===== config.mk =====
export PLATFORM = asap7
export DESIGN_NAME = apb2axi_drain_arbiter
export DESIGN_NICKNAME = d
export VERILOG_FILES = /design/src/rtl/apb2axi_drain_arbiter.sv
export SDC_FILE = /design/constraint.sdc
export NUM_CORES = 1
export LEC_CHECK = 0
export ABC_AREA = 1
export BUFFER_PORTS_ARGS = -buffer_cell BUFx2_ASAP7_75t_R
export CAP_MARGIN = 20
export CORE_UTILIZATION = 45
export CORNER = TC
export CTS_BUF_LIST = BUFx16f_ASAP7_75t_R
export DETAILED_ROUTE_END_ITERATION = 8
export PLACE_DENSITY = 0.73
export SLEW_MARGIN = 20
export SYNTH_ARGS = -nofsm -noshare
export SYNTH_HDL_FRONTEND = slang
export SYNTH_SLANG_ARGS = --single-unit

===== constraint.sdc =====
# times in ps, capacitances in fF
create_clock -name pclk -period 270 [get_ports pclk]
set_clock_uncertainty 15 [all_clocks]
set_input_delay 0 -clock pclk [delete_from_list [all_inputs] [get_ports pclk]]
set_output_delay 0 -clock pclk [all_outputs]
set_load 1 [all_outputs]

===== src/rtl/apb2axi_drain_arbiter.sv =====
// apb2axi_drain_arbiter: round-robin sequencer for the response handler drain port.
// Optional counters (stat_*) are built when APB2AXI_DRAIN_STATS_EN is defined.
`timescale 1ns/1ps

package apb2axi_pkg;
    localparam int TAG_W      = 4;
    localparam int APB_DATA_W = 32;
endpackage

module apb2axi_drain_arbiter #(
    parameter int N_REQ     = 2,
    parameter int TAG_W     = apb2axi_pkg::TAG_W,
    parameter int APB_W     = apb2axi_pkg::APB_DATA_W,
    parameter int MAX_RETRY = 4
) (
    input  logic                   pclk,
    input  logic                   preset,
`ifdef APB2AXI_DRAIN_STATS_EN
    input  logic                   stat_clr,
    output logic [31:0]            stat_words,
    output logic [15:0]            stat_errs,
    output logic [15:0]            stat_retries,
`endif
    input  logic [N_REQ-1:0]       req_valid,
    input  logic [N_REQ*TAG_W-1:0] req_tag,
    output logic [N_REQ-1:0]       req_ready,
    output logic [N_REQ-1:0]       rsp_valid,
    output logic [APB_W-1:0]       rsp_data,
    output logic                   rsp_last,
    output logic                   rsp_err,
    output logic                   data_req,
    output logic [TAG_W-1:0]       data_req_tag,
    input  logic                   data_valid,
    input  logic [APB_W-1:0]       data_out,
    input  logic                   data_last
);

    localparam int PTR_W = (N_REQ > 1) ? $clog2(N_REQ) : 1;
    localparam int CNT_W = $clog2(MAX_RETRY + 1);

    typedef enum logic [1:0] {
        IDLE,
        ISSUE,
        WAIT,
        RESP
    } state_t;

    state_t           state_q;
    state_t           state_d;
    logic [PTR_W-1:0] rr_ptr;
    logic [PTR_W-1:0] gnt;
    logic [PTR_W-1:0] win;
    logic [PTR_W-1:0] next_ptr;
    logic             found;
    logic [CNT_W-1:0] retry_cnt;
    logic [TAG_W-1:0] tag_q;
    logic             retry_hit;

    // This miss is the last one allowed for the current word.
    assign retry_hit = (int'(retry_cnt) + 1 == MAX_RETRY);
    assign next_ptr  = PTR_W'((int'(gnt) + 1) % N_REQ);
    assign data_req_tag = data_req ? tag_q : '0;

    // Pick the first requester at or above rr_ptr, wrapping around.
    always_comb begin
        found = 1'b0;
        win   = '0;
        for (int k = 0; k < N_REQ; k++) begin
            if (!found && req_valid[(int'(rr_ptr) + k) % N_REQ]) begin
                found = 1'b1;
                win   = PTR_W'((int'(rr_ptr) + k) % N_REQ);
            end
        end
    end

    // State register.
    always_ff @(posedge pclk or posedge preset) begin
        if (preset) state_q <= IDLE;
        else        state_q <= state_d;
    end

    // Next state and single-cycle strobes.
    always_comb begin
        state_d   = state_q;
        req_ready = '0;
        rsp_valid = '0;
        data_req  = 1'b0;
        unique case (state_q)
            IDLE: begin
                if (found) begin
                    req_ready[win] = 1'b1;
                    state_d        = ISSUE;
                end
            end
            ISSUE: begin
                data_req = 1'b1;
                state_d  = WAIT;
            end
            WAIT: begin
                if (data_valid || retry_hit) state_d = RESP;
                else                         state_d = ISSUE;
            end
            RESP: begin
                rsp_valid[gnt] = 1'b1;
                state_d        = IDLE;
            end
            default: state_d = IDLE;
        endcase
    end

    // Grant latch, retry count, response capture and pointer advance.
    always_ff @(posedge pclk or posedge preset) begin
        if (preset) begin
            rr_ptr    <= '0;
            gnt       <= '0;
            tag_q     <= '0;
            retry_cnt <= '0;
            rsp_data  <= '0;
            rsp_last  <= 1'b0;
            rsp_err   <= 1'b0;
        end else begin
            unique case (state_q)
                IDLE: begin
                    if (found) begin
                        gnt       <= win;
                        tag_q     <= req_tag[int'(win)*TAG_W +: TAG_W];
                        retry_cnt <= '0;
                    end
                end
                WAIT: begin
                    if (data_valid) begin
                        rsp_data <= data_out;
                        rsp_last <= data_last;
                        rsp_err  <= 1'b0;
                    end else begin
                        retry_cnt <= retry_cnt + 1'b1;
                        if (retry_hit) begin
                            rsp_data <= '0;
                            rsp_last <= 1'b0;
                            rsp_err  <= 1'b1;
                        end
                    end
                end
                RESP:    rr_ptr <= next_ptr;
                default: ;
            endcase
        end
    end

`ifdef APB2AXI_DRAIN_STATS_EN
    // Saturating activity counters.
    always_ff @(posedge pclk or posedge preset) begin
        if (preset) begin
            stat_words   <= '0;
            stat_errs    <= '0;
            stat_retries <= '0;
        end else if (stat_clr) begin
            stat_words   <= '0;
            stat_errs    <= '0;
            stat_retries <= '0;
        end else begin
            if (state_q == RESP && !rsp_err && stat_words != '1)
                stat_words <= stat_words + 1'b1;
            if (state_q == RESP && rsp_err && stat_errs != '1)
                stat_errs <= stat_errs + 1'b1;
            if (state_q == WAIT && !data_valid && stat_retries != '1)
                stat_retries <= stat_retries + 1'b1;
        end
    end
`endif

endmodule


===== asap7_excerpts/config.mk =====
# Some lines of asap7/config.mk
# A value set with ?= is a default, which the design's own settings replace.
export DONT_USE_CELLS          = *x1p*_ASAP7* *xp*_ASAP7*
export DONT_USE_CELLS          += SDF* ICG*
export PLACE_DENSITY ?= 0.60
export MIN_ROUTING_LAYER       ?= M2
export MIN_CLK_ROUTING_LAYER   ?= M4
export MAX_ROUTING_LAYER       ?= M7

===== asap7_excerpts/tech.lef =====
# Some lines of asap7/lef/asap7_tech_1x_201209.lef
LAYER M2
  TYPE ROUTING ;
  DIRECTION HORIZONTAL ;
  WIDTH 0.018 ;
  PITCH 0.045 0.036 ;
END M2
LAYER M3
  TYPE ROUTING ;
  DIRECTION VERTICAL ;
  PITCH 0.036 ;
  WIDTH 0.018 ;
END M3
LAYER M4
  TYPE ROUTING ;
  DIRECTION HORIZONTAL ;
  PITCH 0.048 ;
  WIDTH 0.024 ;
END M4
LAYER M5
  TYPE ROUTING ;
  DIRECTION VERTICAL ;
  PITCH 0.048 ;
  WIDTH 0.024 ;
END M5
LAYER M6
  TYPE ROUTING ;
  DIRECTION HORIZONTAL ;
  PITCH 0.064 ;
  WIDTH 0.032 ;
END M6
LAYER M7
  TYPE ROUTING ;
  DIRECTION VERTICAL ;
  PITCH 0.064 ;
  WIDTH 0.032 ;
  TYPE ROUTING ;
  DIRECTION VERTICAL ;
END M7
# Some lines of asap7/lef/asap7sc7p5t_28_R_1x_220121a.lef
SITE asap7sc7p5t
  CLASS CORE ;
  SIZE 0.054 BY 0.270 ;
END asap7sc7p5t

===== asap7_excerpts/setRC.tcl =====
# Some lines of asap7/setRC.tcl
# Resistance in kohm and capacitance in fF, per um of wire. Final timing uses extracted values instead.
set_layer_rc -layer M2 -resistance 4.62311E-02 -capacitance 1.84542E-01
set_layer_rc -layer M3 -resistance 3.63251E-02 -capacitance 1.53955E-01
set_layer_rc -layer M4 -resistance 2.03083E-02 -capacitance 1.89434E-01
set_layer_rc -layer M5 -resistance 1.93005E-02 -capacitance 1.71593E-01
set_layer_rc -layer M6 -resistance 1.18619E-02 -capacitance 1.76146E-01
set_layer_rc -layer M7 -resistance 1.25311E-02 -capacitance 1.47030E-01
set_wire_rc -signal -resistance 3.23151E-02 -capacitance 1.73323E-01
set_wire_rc -clock -resistance 5.13971E-02 -capacitance 1.44549E-01

===== asap7_excerpts/cells.lib =====
/* Excerpt of the cell library that the flow read, with its values unchanged. It holds, for a
   selection of cell families, the type with the most instances after synthesis of run 1. It also
   covers part of the worst setup path after layout of run 1. Some of that path's arcs have their
   delay table, with only the index points near the path's slews and loads. Further tables are
   examples, with their first few index points only. Units and nominal conditions, the same in each
   file, are given once. Everything else is left out. */
/* asap7/lib/NLDM/asap7sc7p5t_AO_RVT_TT_nldm_211120.lib.gz */
library (asap7sc7p5t_AO_RVT_TT_nldm_211120) {
  delay_model : table_lookup;
  capacitive_load_unit (1,ff);
  leakage_power_unit : "1pW";
  time_unit : "1ps";
  voltage_unit : "1V";
  nom_temperature : 25;
  nom_voltage : 0.7;
  operating_conditions (PVT_0P7V_25C) {
    process : 1;
    temperature : 25;
    voltage : 0.7;
  }
  cell (AOI21x1_ASAP7_75t_R) {
    area : 0.11664;
    leakage_power () {
      value : 126.959;
    }
    pin (Y) {
      direction : output;
      function : "(!A1 * !B) + (!A2 * !B)";
    }
    pin (A1) {
      direction : input;
      capacitance : 1.11252;
    }
    pin (A2) {
      direction : input;
      capacitance : 0.963289;
    }
    pin (B) {
      direction : input;
      capacitance : 1.13437;
    }
  }
}
/* asap7/lib/NLDM/asap7sc7p5t_INVBUF_RVT_TT_nldm_220122.lib.gz */
library (asap7sc7p5t_INVBUF_RVT_TT_nldm_211120) {
  lu_table_template (delay_template_7x7_x1) {
    variable_1 : input_net_transition;
    variable_2 : total_output_net_capacitance;
  }
  cell (BUFx2_ASAP7_75t_R) {
    area : 0.0729;
    pin (Y) {
      direction : output;
      function : "A";
      timing () {
        related_pin : "A";
        timing_sense : positive_unate;
        timing_type : combinational;
        cell_fall (delay_template_7x7_x1) {
          index_1 ("10, 20");
          index_2 ("1.44, 2.88, 5.76");
          values ( \
            "20.1543, 23.2247, 28.4881", \
            "23.8343, 26.8191, 32.0155" \
          );
        }
      }
    }
    pin (A) {
      direction : input;
      capacitance : 0.534279;
    }
  }
  cell (INVx1_ASAP7_75t_R) {
    area : 0.04374;
    leakage_power () {
      value : 51.1588;
    }
    pin (Y) {
      direction : output;
      function : "!A";
    }
    pin (A) {
      direction : input;
      capacitance : 0.619928;
    }
  }
}
/* asap7/lib/NLDM/asap7sc7p5t_OA_RVT_TT_nldm_211120.lib.gz */
library (asap7sc7p5t_OA_RVT_TT_nldm_211120) {
  power_lut_template (power_template_7x7_x1) {
    variable_1 : input_transition_time;
    variable_2 : total_output_net_capacitance;
  }
  cell (OAI21x1_ASAP7_75t_R) {
    area : 0.11664;
    leakage_power () {
      value : 140.085;
    }
    pin (Y) {
      direction : output;
      function : "(!A1 * !A2) + (!B)";
      internal_power () {
        related_pin : "B";
        when : "(!A1 * A2)";
        rise_power (power_template_7x7_x1) {
          index_1 ("5, 10");
          index_2 ("0.72, 1.44, 2.88");
          values ( \
            "0.340016, 0.343668, 0.349536", \
            "0.330112, 0.336726, 0.33913" \
          );
        }
      }
    }
    pin (A1) {
      direction : input;
      capacitance : 1.1124;
    }
    pin (A2) {
      direction : input;
      capacitance : 0.952497;
    }
    pin (B) {
      direction : input;
      capacitance : 1.25069;
    }
  }
}
/* asap7/lib/NLDM/asap7sc7p5t_SEQ_RVT_TT_nldm_220123.lib */
library (asap7sc7p5t_SEQ_RVT_TT_nldm_220123) {
  lu_table_template (delay_template_7x7) {
    variable_1 : input_net_transition;
    variable_2 : total_output_net_capacitance;
  }
  power_lut_template (passive_power_template_7x1) {
    variable_1 : input_transition_time;
  }
  cell (DFFASRHQNx1_ASAP7_75t_R) {
    area : 0.37908;
    leakage_power () {
      value : 288.555;
    }
    pin (QN) {
      direction : output;
      function : "IQN";
      timing () {
        related_pin : "CLK";
        timing_sense : non_unate;
        timing_type : rising_edge;
        cell_fall (delay_template_7x7) {
          index_1 ("10, 20, 40");
          index_2 ("2.88, 5.76, 11.52, 23.04");
          values ( \
            "68.9454, 82.3745, 103.994, 142.767", \
            "72.3062, 85.7377, 107.359, 146.133", \
            "77.9739, 91.4094, 113.046, 151.79" \
          );
        }
      }
    }
    pin (CLK) {
      direction : input;
      capacitance : 0.462899;
      internal_power () {
        when : "(!D * !RESETN * !SETN * !QN)";
        rise_power (passive_power_template_7x1) {
          index_1 ("5, 10, 20");
          values ( \
            "0.267014, 0.264108, 0.259228" \
          );
        }
      }
    }
    pin (D) {
      direction : input;
      capacitance : 0.561679;
    }
    pin (RESETN) {
      direction : input;
      capacitance : 0.73979;
    }
    pin (SETN) {
      direction : input;
      capacitance : 1.07945;
    }
    ff (IQN,IQNN) {
      clear : "!SETN";
      clocked_on : "CLK";
      next_state : "!D";
      preset : "!RESETN";
    }
  }
}
/* asap7/lib/NLDM/asap7sc7p5t_SIMPLE_RVT_TT_nldm_211120.lib.gz */
library (asap7sc7p5t_SIMPLE_RVT_TT_nldm_211120) {
  lu_table_template (delay_template_7x7_x1) {
    variable_1 : input_net_transition;
    variable_2 : total_output_net_capacitance;
  }
  cell (AND2x2_ASAP7_75t_R) {
    area : 0.08748;
    pin (Y) {
      direction : output;
      function : "(A * B)";
      timing () {
        related_pin : "A";
        timing_sense : positive_unate;
        timing_type : combinational;
        cell_fall (delay_template_7x7_x1) {
          index_1 ("40, 80");
          index_2 ("2.88, 5.76, 11.52");
          values ( \
            "35.2617, 40.5906, 50.3558", \
            "45.4473, 51.0381, 60.9304" \
          );
        }
      }
    }
    pin (A) {
      direction : input;
      capacitance : 0.483326;
    }
    pin (B) {
      direction : input;
      capacitance : 0.526322;
    }
  }
  cell (NAND2x1_ASAP7_75t_R) {
    area : 0.08748;
    leakage_power () {
      value : 91.2355;
    }
    pin (Y) {
      direction : output;
      function : "(!A) + (!B)";
    }
    pin (A) {
      direction : input;
      capacitance : 0.990183;
    }
    pin (B) {
      direction : input;
      capacitance : 0.990331;
    }
  }
  cell (NAND2x2_ASAP7_75t_R) {
    area : 0.1458;
    pin (Y) {
      direction : output;
      function : "(!A) + (!B)";
      timing () {
        related_pin : "A";
        timing_sense : negative_unate;
        timing_type : combinational;
        cell_rise (delay_template_7x7_x1) {
          index_1 ("10, 20");
          index_2 ("5.76, 11.52");
          values ( \
            "20.89, 32.3737", \
            "24.5359, 36.0475" \
          );
        }
      }
    }
    pin (A) {
      direction : input;
      capacitance : 1.92205;
    }
    pin (B) {
      direction : input;
      capacitance : 2.03952;
    }
  }
  cell (NOR2x1_ASAP7_75t_R) {
    area : 0.08748;
    pin (Y) {
      direction : output;
      function : "(!A * !B)";
      timing () {
        related_pin : "B";
        timing_sense : negative_unate;
        timing_type : combinational;
        cell_fall (delay_template_7x7_x1) {
          index_1 ("40, 80");
          index_2 ("0.72, 1.44, 2.88");
          values ( \
            "15.2783, 19.5744, 26.2043", \
            "20.1884, 25.9605, 35.1044" \
          );
        }
      }
    }
    pin (A) {
      direction : input;
      capacitance : 1.00136;
    }
    pin (B) {
      direction : input;
      capacitance : 1.01718;
    }
  }
}

After elaboration in Yosys (flattened, before gate mapping)
Index checks and enable logic that the tools add are counted.
W data, S select, Z words.

storage, ports and cells
  bits in registers = 45
  output and inout port bits = 43

cells by class
  add/sub/neg operators = 4
  $lt $le $gt $ge = 6
  equality and inequality tests = 6
  shift operators = 1
  mux-type cells = 30
  bitwise operators = 1
  reduce and logical (&&, ||, !) cells = 11

operators by type and width
  kind                   count
  $mux W32               2
  $mux W1                16
  $mux W2                5
  $pmux W2 S4            1
  $shiftx A8 B4 Y4       1
  $lt A1 B2 Y1 const B   3
  $mux W3                2
  $pmux W3 S2            1
  $add A3 B1 Y4 const B  1
  $eq A2 B2 Y1 const B   2
  $eq A4 B3 Y1 const B   1
  $mux W4                1
  $ne A2 B2 Y1 const B   2
  $reduce_and A2 Y1      2
  $reduce_bool A2 Y1     2
  $add A3 B1 Y3 const B  1
  $logic_and A1 B1 Y1    3
  $lt A2 B3 Y1 const B   1
  $reduce_and A3 Y1      1
  $add A1 B1 Y1 const B  2
  $demux W1 S1           2
  $eq A2 B1 Y1 const B   1
  $ge A1 B1 Y1 const B   2
  $logic_not A2 Y1       1
  3 further kinds        3

Longest topological paths before layout
Gate-level depths: netlist of run 1.

  depth after elaboration = 13
  depth in mapped cells = 7
  mapped depth without buffers = 6

Worst setup path before layout of run 1
Ideal clock, no wire load.

  kind = reg2reg
  from = register state_q[1]
  to = register rsp_data[0]
  arrival time = 206.0 ps
  setup slack = 22.0 ps
  cell stages (with the launch flop) = 6
  path buffers = 1
  clock period less this slack = 248.0 ps
  path through = DFFASRHQNx1 > INVx5 > NAND2x2 > AOI21x1 > BUFx6f > OAI21x1

between the ends
  word-level cells in the longest chain between the ends = 2

ends and longest elaborated chain
  what                                RTL line  text
  start: declaration                  48        state_t state_q;
  start signal: assignment            79        else state_q <= state_d;
  $eq A2 B2 Y1                        122       unique case (state_q)
  $reduce_and A2 Y1 (no source line)  -
  end signal: assignment              132       rsp_data <= data_out;
  end: declaration                    28        output logic [APB_W-1:0] rsp_data,

Every way passes these cells.
A chain may end at the register's enable or synchronous reset.

Worst setup path in the final report of run 1
  from = register state_q[0]
  to = output req_ready[0]

between the ends
  word-level cells in the longest chain between the ends = 2

ends and longest elaborated chain
  what              RTL line  text
  $logic_not A2 Y1  88        unique case (state_q)
  $mux W2           88
  end: declaration  26        output logic [N_REQ-1:0] req_ready,

Every way passes these cells.

The excerpt's cells in the synthesized netlist of run 1
cells by type
  cell type         count  area (um^2)
  INVx1             54     2.362
  NAND2x1           50     4.374
  DFFASRHQNx1       45     17.059
  OAI21x1           40     4.666
  AOI21x1           9      1.050
  NOR2x1            5      0.437
  NAND2x2           3      0.437
  AND2x2            3      0.262
  BUFx2             1      0.073
  other types (13)  29     3.470
  total             239    34.190

Cell delays on the worst setup path of the routed design of run 1
Loads are pin plus wire capacitance. Wire resistance can move a delay away from a plain table lookup.

start of the path
  kind = reg2out
  launch clock arrival = 40.0 ps

arcs
  cell type    timing arc  edge in and out  input wire delay (ps)  slew at the input (ps)  load (fF)  cell delay (ps)
  DFFASRHQNx1  CLK -> QN   rise -> fall     0.0                    10.7                    6.19       83.9
  AND2x2       A -> Y      fall -> fall     0.8                    61.0                    3.14       41.0
  NAND2x2      A -> Y      fall -> rise     0.2                    17.2                    11.38      34.2
  NOR2x1       B -> Y      rise -> fall     1.1                    58.9                    0.78       18.0
  BUFx2        A -> Y      fall -> fall     0.1                    18.4                    1.26       22.8

end of the path
  arrival time = 242.2 ps
  required time = 255.0 ps
  setup slack = 12.8 ps

==> results of run 1 <==
[worst max path at each step]
stage                                      start                       to  slack (ps)  depth (start not counted)
after detailed placement  state_q[1]$_DFFE_PP0P_     rsp_last$_DFFE_PP0P_          17                          6
after floorplan           state_q[1]$_DFFE_PP0P_  rsp_data[0]$_DFFE_PP0P_          22                          5
after global routing      state_q[0]$_DFFE_PP0P_             req_ready[0]           1                          4
after CTS                 state_q[0]$_DFFE_PP0P_             req_ready[0]          12                          4
after global placement    state_q[1]$_DFFE_PP0P_   state_q[1]$_DFFE_PP0P_          22                          5
final                     state_q[0]$_DFFE_PP0P_             req_ready[0]          13                          4
[tightest hold or removal path, stage by stage]
cell and delay [ps]:
BUFx2 15, INVx1 8, AOI211x1 11, OAI21x1 11
BUFx2 17, NAND2x1 7
[stage by stage]
step	instances	total power, mW	util [%]	cell area (sq um)
floorplan	283	0.672	-	36.1
global placement	431	0.806	60.9	44.0
detailed placement	431	0.811	60.9	44.0
CTS	525	1.04	72.0	52.1
global route	525	1.07	72.0	52.1
finish	525	1.03	72.0	52.1
[state kept, by name, summed over array words and instances, names as in the netlist]
signal and flops:
rsp_data 32, tag_q 4, retry_cnt 3, state_q 2, gnt 1, rr_ptr 1, rsp_err 1, rsp_last 1
[layer usage]
metal	wire [um]	up-vias	share of wire (%)
M1	-	1117	-
M2	234	1447	32
M3	381	138	52
M4	85	47	12
M5	37	0	5.0
M6	0	0	0
M7	0	-	0
[cell families after synthesis]
group / share of synthesized area (%)
DFF: 49.9
buffers and inverters: 11.0
AOI/OAI and AO/OA: 19.1
other: 0.128
and+or+nand+nor: 20.0
[what timing repair did]
item | in CTS | in global routing
endpoints found under the hold margin | 84 | 0
endpoints found under the setup margin | 0 | 0
hold buffers | 87 | 0
[cell type report]
cell class                 count  area, sq um  share of cell area [%]
clock inverter                 2        0.102                   0.196
multi-input combinational    126         13.3                    25.6
clock buffer                   5         1.60                    3.08
sequential                    45         17.1                    32.8
tie                           45         1.97                    3.78
inverter                      58         2.70                    5.18
timing repair buffer         182         13.5                    25.9
tap                           62         1.81                    3.47
[power by group through the flow]
stage	Combinational, mW	Clock (mW)	Sequential, mW
3_3_place_gp	0.406	0	0.400
3_5_place_dp	0.410	0	0.401
2_1_floorplan	0.281	0	0.391
6_report	0.433	0.201	0.398
4_1_cts	0.437	0.203	0.398
5_1_grt	0.461	0.209	0.405
[layout by cell type (no fill, tap or decap), types with 9 or more instances in the layout]
cell | Yosys | routed
DFFASRHQNx1 | 45 | 45
TIEHIx1 | 1 | 45
BUFx2 | 1 | 175
OAI21x1 | 40 | 40
NAND2x1 | 50 | 50
AOI21x1 | 9 | 9
INVx1 | 54 | 54
==> PnR_summary.wiki, run 1 <==
{| class="wikitable"
! Metric !! Value
|-
| Power per unit of standard cell area || between 15000 and 20000 mW/mm^2
|-
| Root buffer cell || BUFx16f
|-
| Width of the die || 10.7 um
|-
| Antenna diode instance count || 0
|-
| Slew Viols, Final || 0
|-
| Reported net switching power || 0.379 mW
|-
| Yosys cell types || 22
|-
| Final setup violation count || 0
|-
| Required time reported for the critical path endpoint || 255 ps
|-
| Sw frac || 36.7%
|-
| CTS resizes || 0
|-
| Die area || approximately 110 sq um
|-
| Vias after detailed routing || 2749
|-
| Crit share post-route || 95.3%
|-
| Fraction of registers with async set/reset || 100%
|-
| Average vias per placed instance || 5.24
|-
| Most common flop cell mapped by yosys || DFFASRHQNx1
|-
| Average routed wire per standard cell || 1.41 um
|-
| Global-route track usage on M4 || 3.79%
|-
| Hold slack final || about 0.048 ps
|-
| Classification of the worst-slack hold path || in2reg
|-
| Starting Density || a little under half
|-
| Critical Path End Type || output pin
|-
| Part of the Yosys area used for sequential elements || 49.9%
|-
| Global route total overflow || 0
|-
| Cell types with the largest area share after synthesis || DFFASRHQNx1 (50%), OAI21x1 (14%), NAND2x1 (13%)
|-
| Setup repair after global routing missed its margin || no
|-
| Overall track demand over capacity in global routing || 8.43%
|-
| Leakage power summed over all cells || 36.8 nW
|-
| Hold Path Sink || tag_q[1]$_DFFE_PP0P_
|-
| Residual DRC || 0
|-
| Die Span Y || 10.7 um
|-
| Final estimated routing congestion in global placement || approximately 0.5
|-
| Largest stage delay on the critical path || 84 ps
|-
| Max-slew headroom at the worst pin || around two fifths
|-
| Worst-path clk slew || 11 ps
|-
| Worst Hold Depth || 6
|-
| Relative area change from synthesis to final layout || 52.3%
|-
| Cell with the largest stage delay on the worst path || DFFASRHQNx1
|-
| Largest area contributor in the synthesized netlist || DFFASRHQNx1
|-
| Transition at the pin with the smallest max-transition slack || 192 ps
|-
| Maximum number of pins on one net before global-route repair || 46
|-
| Peak-usage layer in the global routing report || M3
|-
| Start point of the worst min-delay path || req_tag[5]
|-
| Origin of the critical flop-to-flop path || state_q[1]$_DFFE_PP0P_
|-
| Synthesis-stage register bit count || 45
|-
| DP HPWL || 516 um
|-
| Endpoint of the worst register-to-register path || tag_q[0]$_DFFE_PP0P_
|-
| Commonest cells in the netlist || INVx1 (54), NAND2x1 (50), DFFASRHQNx1 (45), OAI21x1 (40), AOI21x1 (9)
|-
| Register-to-register setup slack || 16 ps
|-
| Syn Std Cell Area || 34.2 sq um
|-
| Filler cells || 374
|-
| Number of primary I/O pins || 89
|-
| Internal power || 0.653 mW
|-
| M3 usage || 18.7%
|-
| Post-Route Setup TNS || 0 ps
|-
| Clk sink count || 45
|-
| Time the worst path needs with I/O delays and setup || 257 ps
|-
| Cell Chain, Critical Path || AND2x2 > NAND2x2 > NOR2x1 > BUFx2
|-
| Routed wire length || 739 um
|-
| Outcome || completed
|-
| Number of buffers added for setup after CTS || 0
|-
| Worst setup slack before clock tree synthesis || 16.9 ps
|-
| Drt initial violations || 46
|-
| Number of CTS-inserted buffers || 5
|-
| Highest achievable clock rate || a little under 4 GHz
|-
| Final Net Count || 509
|-
| Core ar. || 72.3 sq um
|-
| Count of antenna-violating nets left after detailed routing || 0
|-
| Number of buffer and inverter instances along the worst setup path || 1
|-
| Top cell family by delay on the critical path || simple AND/OR/NAND/NOR gates
|-
| Via count of the first global-routing pass || 2935
|-
| Later-pin clock latency in the skew report || 41 ps
|-
| Number of warning messages in the yosys log || 1
|-
| Top-area cell type share of the netlist area || 49.9%
|-
| Synthesized area per cell || between 0.1 and 0.15 sq um
|-
| Fraction of power consumed by sequential logic || between 30% and 40%
|-
| Fraction of layout instances using a drive strength above 1 || between 40% and 50%
|-
| Worst reg-to-reg path cell count || 6
|-
| Peak VDD IR || slightly below 0.006 V
|-
| Max-cap violation count || 0
|-
| Critical Path AT || 242 ps
|-
| M2 usage in global routing || 15.6%
|-
| First-pass GRT wire length || 1250 um
|-
| Clock network fraction of total power || 19.5%
|-
| Share of total power in combinational logic || 42.0%
|-
| Largest buffer count on any clock path || 2
|-
| Final-report hold violation count || 0
|-
| Instance count of the mapped netlist || 239
|-
| Drt pass-1 iters || 2
|-
| Total number of placement rows || 31
|-
| Setup slack after layout || 12.8 ps
|-
| Critical path class || reg2out
|-
| CTS H-tree lvls || 2
|-
| Port bufs || 88
|-
| CTS tree || done
|-
| Worst Setup Start Kind || register
|-
| Leading cell type by number of instances after synthesis || INVx1
|-
| Worst-path fanout max || 9
|}
Power figures use the tool's default switching activity.
==> run 2, diff against run 1 <==
--- a/config.mk
+++ b/config.mk
@@ -12,7 +12,7 @@
 export CORNER = TC
 export CTS_BUF_LIST = BUFx16f_ASAP7_75t_R
 export DETAILED_ROUTE_END_ITERATION = 8
-export PLACE_DENSITY = 0.73
+export PLACE_DENSITY = 0.75
 export SLEW_MARGIN = 20
 export SYNTH_ARGS = -nofsm -noshare
 export SYNTH_HDL_FRONTEND = slang
==> run 2 against run 1 <==
Against the previous run:
- sequential cell count unchanged
- final area up 2.3%
- largest cell class unchanged
- first-iteration DRC count increased by 76%
- worst setup slack improved by 4.8 ps
- combinational power rose by 5.8%
- count of clock-buffer cells in the layout unchanged
- the run now ends with negative hold slack unresolved
- final cell count rose by 2.3%
==> PnR_summary.wiki, run 2 (synthesized netlist as in run 1, its figures left out) <==
{| class="wikitable"
! Metric !! Value
|-
| Design Area, Final || 53.3 sq um (was 52.1 sq um)
|-
| Overall track demand over capacity in global routing || 8.28% (was 8.43%)
|-
| First-pass GRT wire length || 1220 um (was 1250 um)
|-
| Power per unit of standard cell area || 20000 mW/mm^2 (was 19800 mW/mm^2)
|-
| Later-pin clock latency in the skew report || 42 ps (was 41 ps)
|-
| Most used cells in the layout excluding fill and tap cells || BUFx2 (182), INVx1 (53), NAND2x1 (50) (was BUFx2 (175), INVx1 (54), NAND2x1 (50))
|-
| M2 usage in global routing || 17.2% (was 15.6%)
|-
| Drt initial violations || 81 (was 46)
|-
| Via count of the first global-routing pass || 2782 (was 2935)
|-
| Largest stage delay on the critical path || 73 ps (was 84 ps)
|-
| Crit share post-route || 93.5% (was 95.3%)
|-
| Fraction of layout instances using a drive strength above 1 || 45.3% (was 43.6%)
|-
| Maximum number of pins on one net before global-route repair || 46 (unchanged)
|-
| Clk sink count || 45 (unchanged)
|-
| Width of the die || 10.7 um (unchanged)
|-
| Routed wire length || 741 um (was 739 um)
|-
| Worst-path clk slew || 14 ps (was 11 ps)
|-
| Residual DRC || 0 (unchanged)
|-
| Clock network fraction of total power || 20.4% (was 19.5%)
|-
| Share of total power in combinational logic || 43.0% (was 42.0%)
|-
| Antenna diode instance count || 0 (unchanged)
|-
| Die area || 115 sq um (unchanged)
|-
| Largest registers ranked by flip-flop count || rsp_data x32, tag_q x4, retry_cnt x3 (unchanged)
|-
| Transition at the pin with the smallest max-transition slack || 200 ps (was 192 ps)
|-
| Global-route track usage on M4 || 3.57% (was 3.79%)
|-
| Critical Path AT || 260 ps (was 242 ps)
|-
| Total power after layout || 1.06 mW (was 1.03 mW)
|-
| Final setup violation count || 0 (unchanged)
|-
| Count of antenna-violating nets left after detailed routing || 0 (unchanged)
|-
| Peak VDD IR || 0.00565 V (was 0.00583 V)
|-
| Required time reported for the critical path endpoint || 278 ps (was 255 ps)
|-
| Global route total overflow || 0 (unchanged)
|-
| Top cell family by delay on the critical path || flip-flops (was simple AND/OR/NAND/NOR gates)
|-
| Sw frac || 37.0% (was 36.7%)
|-
| Final estimated routing congestion in global placement || 0.518 (was 0.513)
|-
| Starting Density || 47.3% (unchanged)
|-
| Max-cap violation count || 0 (unchanged)
|-
| Root buffer cell || BUFx16f (unchanged)
|-
| Final core utilization || 73.6% (was 72.0%)
|-
| Outcome || finished with violations (was completed)
|-
| Relative area change from synthesis to final layout || 55.8% (was 52.3%)
|-
| Number of CTS-inserted buffers || 5 (unchanged)
|-
| Internal power || 0.670 mW (was 0.653 mW)
|-
| Worst-path fanout max || 9 (unchanged)
|-
| Reported net switching power || 0.394 mW (was 0.379 mW)
|-
| Register with the most flip-flops || rsp_data (unchanged)
|-
| Worst Setup Start Kind || register (unchanged)
|-
| Max-slew headroom at the worst pin || 37.4% (was 40.0%)
|-
| Number of primary I/O pins || 89 (unchanged)
|-
| Time the worst path needs with I/O delays and setup || 252 ps (was 257 ps)
|-
| Final-report hold violation count || 2 (was 0)
|-
| Final Net Count || 520 (was 509)
|-
| Leading cell type in the layout, fill and taps excluded || BUFx2 (unchanged)
|-
| Average vias per placed instance || 5.34 (was 5.24)
|-
| Critical path class || reg2reg (was reg2out)
|-
| Largest buffer count on any clock path || 2 (unchanged)
|-
| Post-Route Setup TNS || 0 ps (unchanged)
|-
| Average routed wire per standard cell || 1.38 um (was 1.41 um)
|-
| Largest register FFs || 32 (unchanged)
|-
| Drt pass-1 iters || 2 (unchanged)
|-
| CTS resizes || 0 (unchanged)
|-
| Slew Viols, Final || 0 (unchanged)
|-
| Die Span Y || 10.7 um (unchanged)
|-
| Setup repair after global routing missed its margin || no (unchanged)
|-
| Hold slack final || -0.981 ps (was 0.0484 ps)
|-
| Classification of the worst-slack hold path || in2reg (unchanged)
|-
| M3 usage || 16.9% (was 18.7%)
|-
| Leakage power summed over all cells || 38.7 nW (was 36.8 nW)
|-
| Core ar. || 72.3 sq um (unchanged)
|-
| Total number of placement rows || 31 (unchanged)
|-
| Cell with the largest stage delay on the worst path || DFFASRHQNx1 (unchanged)
|-
| Vias after detailed routing || 2867 (was 2749)
|-
| Cell Chain, Critical Path || INVx5 > NAND2x2 > NOR2x2 > BUFx6f > NAND2x1 > BUFx2 > OAI21x1 (was AND2x2 > NAND2x2 > NOR2x1 > BUFx2)
|-
| Highest achievable clock rate || 3.96 GHz (was 3.89 GHz)
|-
| Critical Path End Type || register (was output pin)
|-
| Port bufs || 88 (unchanged)
|-
| CTS tree || done (unchanged)
|-
| Fraction of power consumed by sequential logic || 36.7% (was 38.6%)
|-
| Peak-usage layer in the global routing report || M2 (was M3)
|-
| Post-DP Area || 44.4 sq um (was 44.0 sq um)
|-
| DP HPWL || 507 um (was 516 um)
|-
| Failing checks || negative hold slack
|-
| CTS H-tree lvls || 2 (unchanged)
|-
| Number of buffer and inverter instances along the worst setup path || 3 (was 1)
|}
[run 2: final timing paths]
check                                           end  slack, ps  depth (start not counted)                startpoint
max                        rsp_data[26]$_DFFE_PP0P_         18                          7    state_q[1]$_DFFE_PP0P_
min in group asynchronous   rsp_data[1]$_DFFE_PP0P_          8                          3                    preset
max reg2reg                rsp_data[26]$_DFFE_PP0P_         18                          7    state_q[1]$_DFFE_PP0P_
max in group asynchronous        rr_ptr$_DFFE_PP0P_        191                          3                    preset
min reg2reg                rsp_data[26]$_DFFE_PP0P_         41                          1  rsp_data[26]$_DFFE_PP0P_
min                        rsp_data[22]$_DFFE_PP0P_         -1                          5              data_out[22]
[run 2: timing repair]
item,4_1_cts,5_1_grt
setup buffers,0,1
endpoints found under the setup margin,0,1
endpoints found under the hold margin,84,3
hold buffers,91,3
[run 2: worst min-delay path, cell delays in order]
cell and delay (ps):
BUFx2 15, BUFx2 17, BUFx2 18, NAND2x1 12
OAI21x1 8
[run 2: per-stage QoR]
step	setup WS, ps	cells
6_report	17.6	537
5_1_grt	9.15	537
4_1_cts	6.91	533
3_5_place_dp	24.6	434
3_3_place_gp	26.2	434
2_1_floorplan	22.0	283
[run 2: area by class of cell]
class,count,area (sq um)
well taps,62,1.81
repair buffers,193,14.5
clock buffers,5,1.60
clock inverters,3,0.262
inverters,58,2.70
multi-input cells,126,13.3
tie cells,45,1.97
fillers,350,19.1
flip-flops and latches,45,17.1
[run 2: power groups by stage]
stage / logic, mW / registers, mW / clock network, mW
after global placement: 0.421 / 0.392 / 0
after CTS: 0.454 / 0.390 / 0.218
after floorplan: 0.281 / 0.391 / 0
after global routing: 0.485 / 0.397 / 0.225
after detailed placement: 0.425 / 0.394 / 0
final: 0.458 / 0.390 / 0.217
[run 2: metal layers]
| metal | up-vias | wire (um) |
|---|---|---|
| M6 | 0 | 0 |
| M7 | - | 0 |
| M5 | 0 | 40 |
| M1 | 1140 | - |
| M4 | 41 | 87 |
| M2 | 1512 | 250 |
| M3 | 174 | 363 |
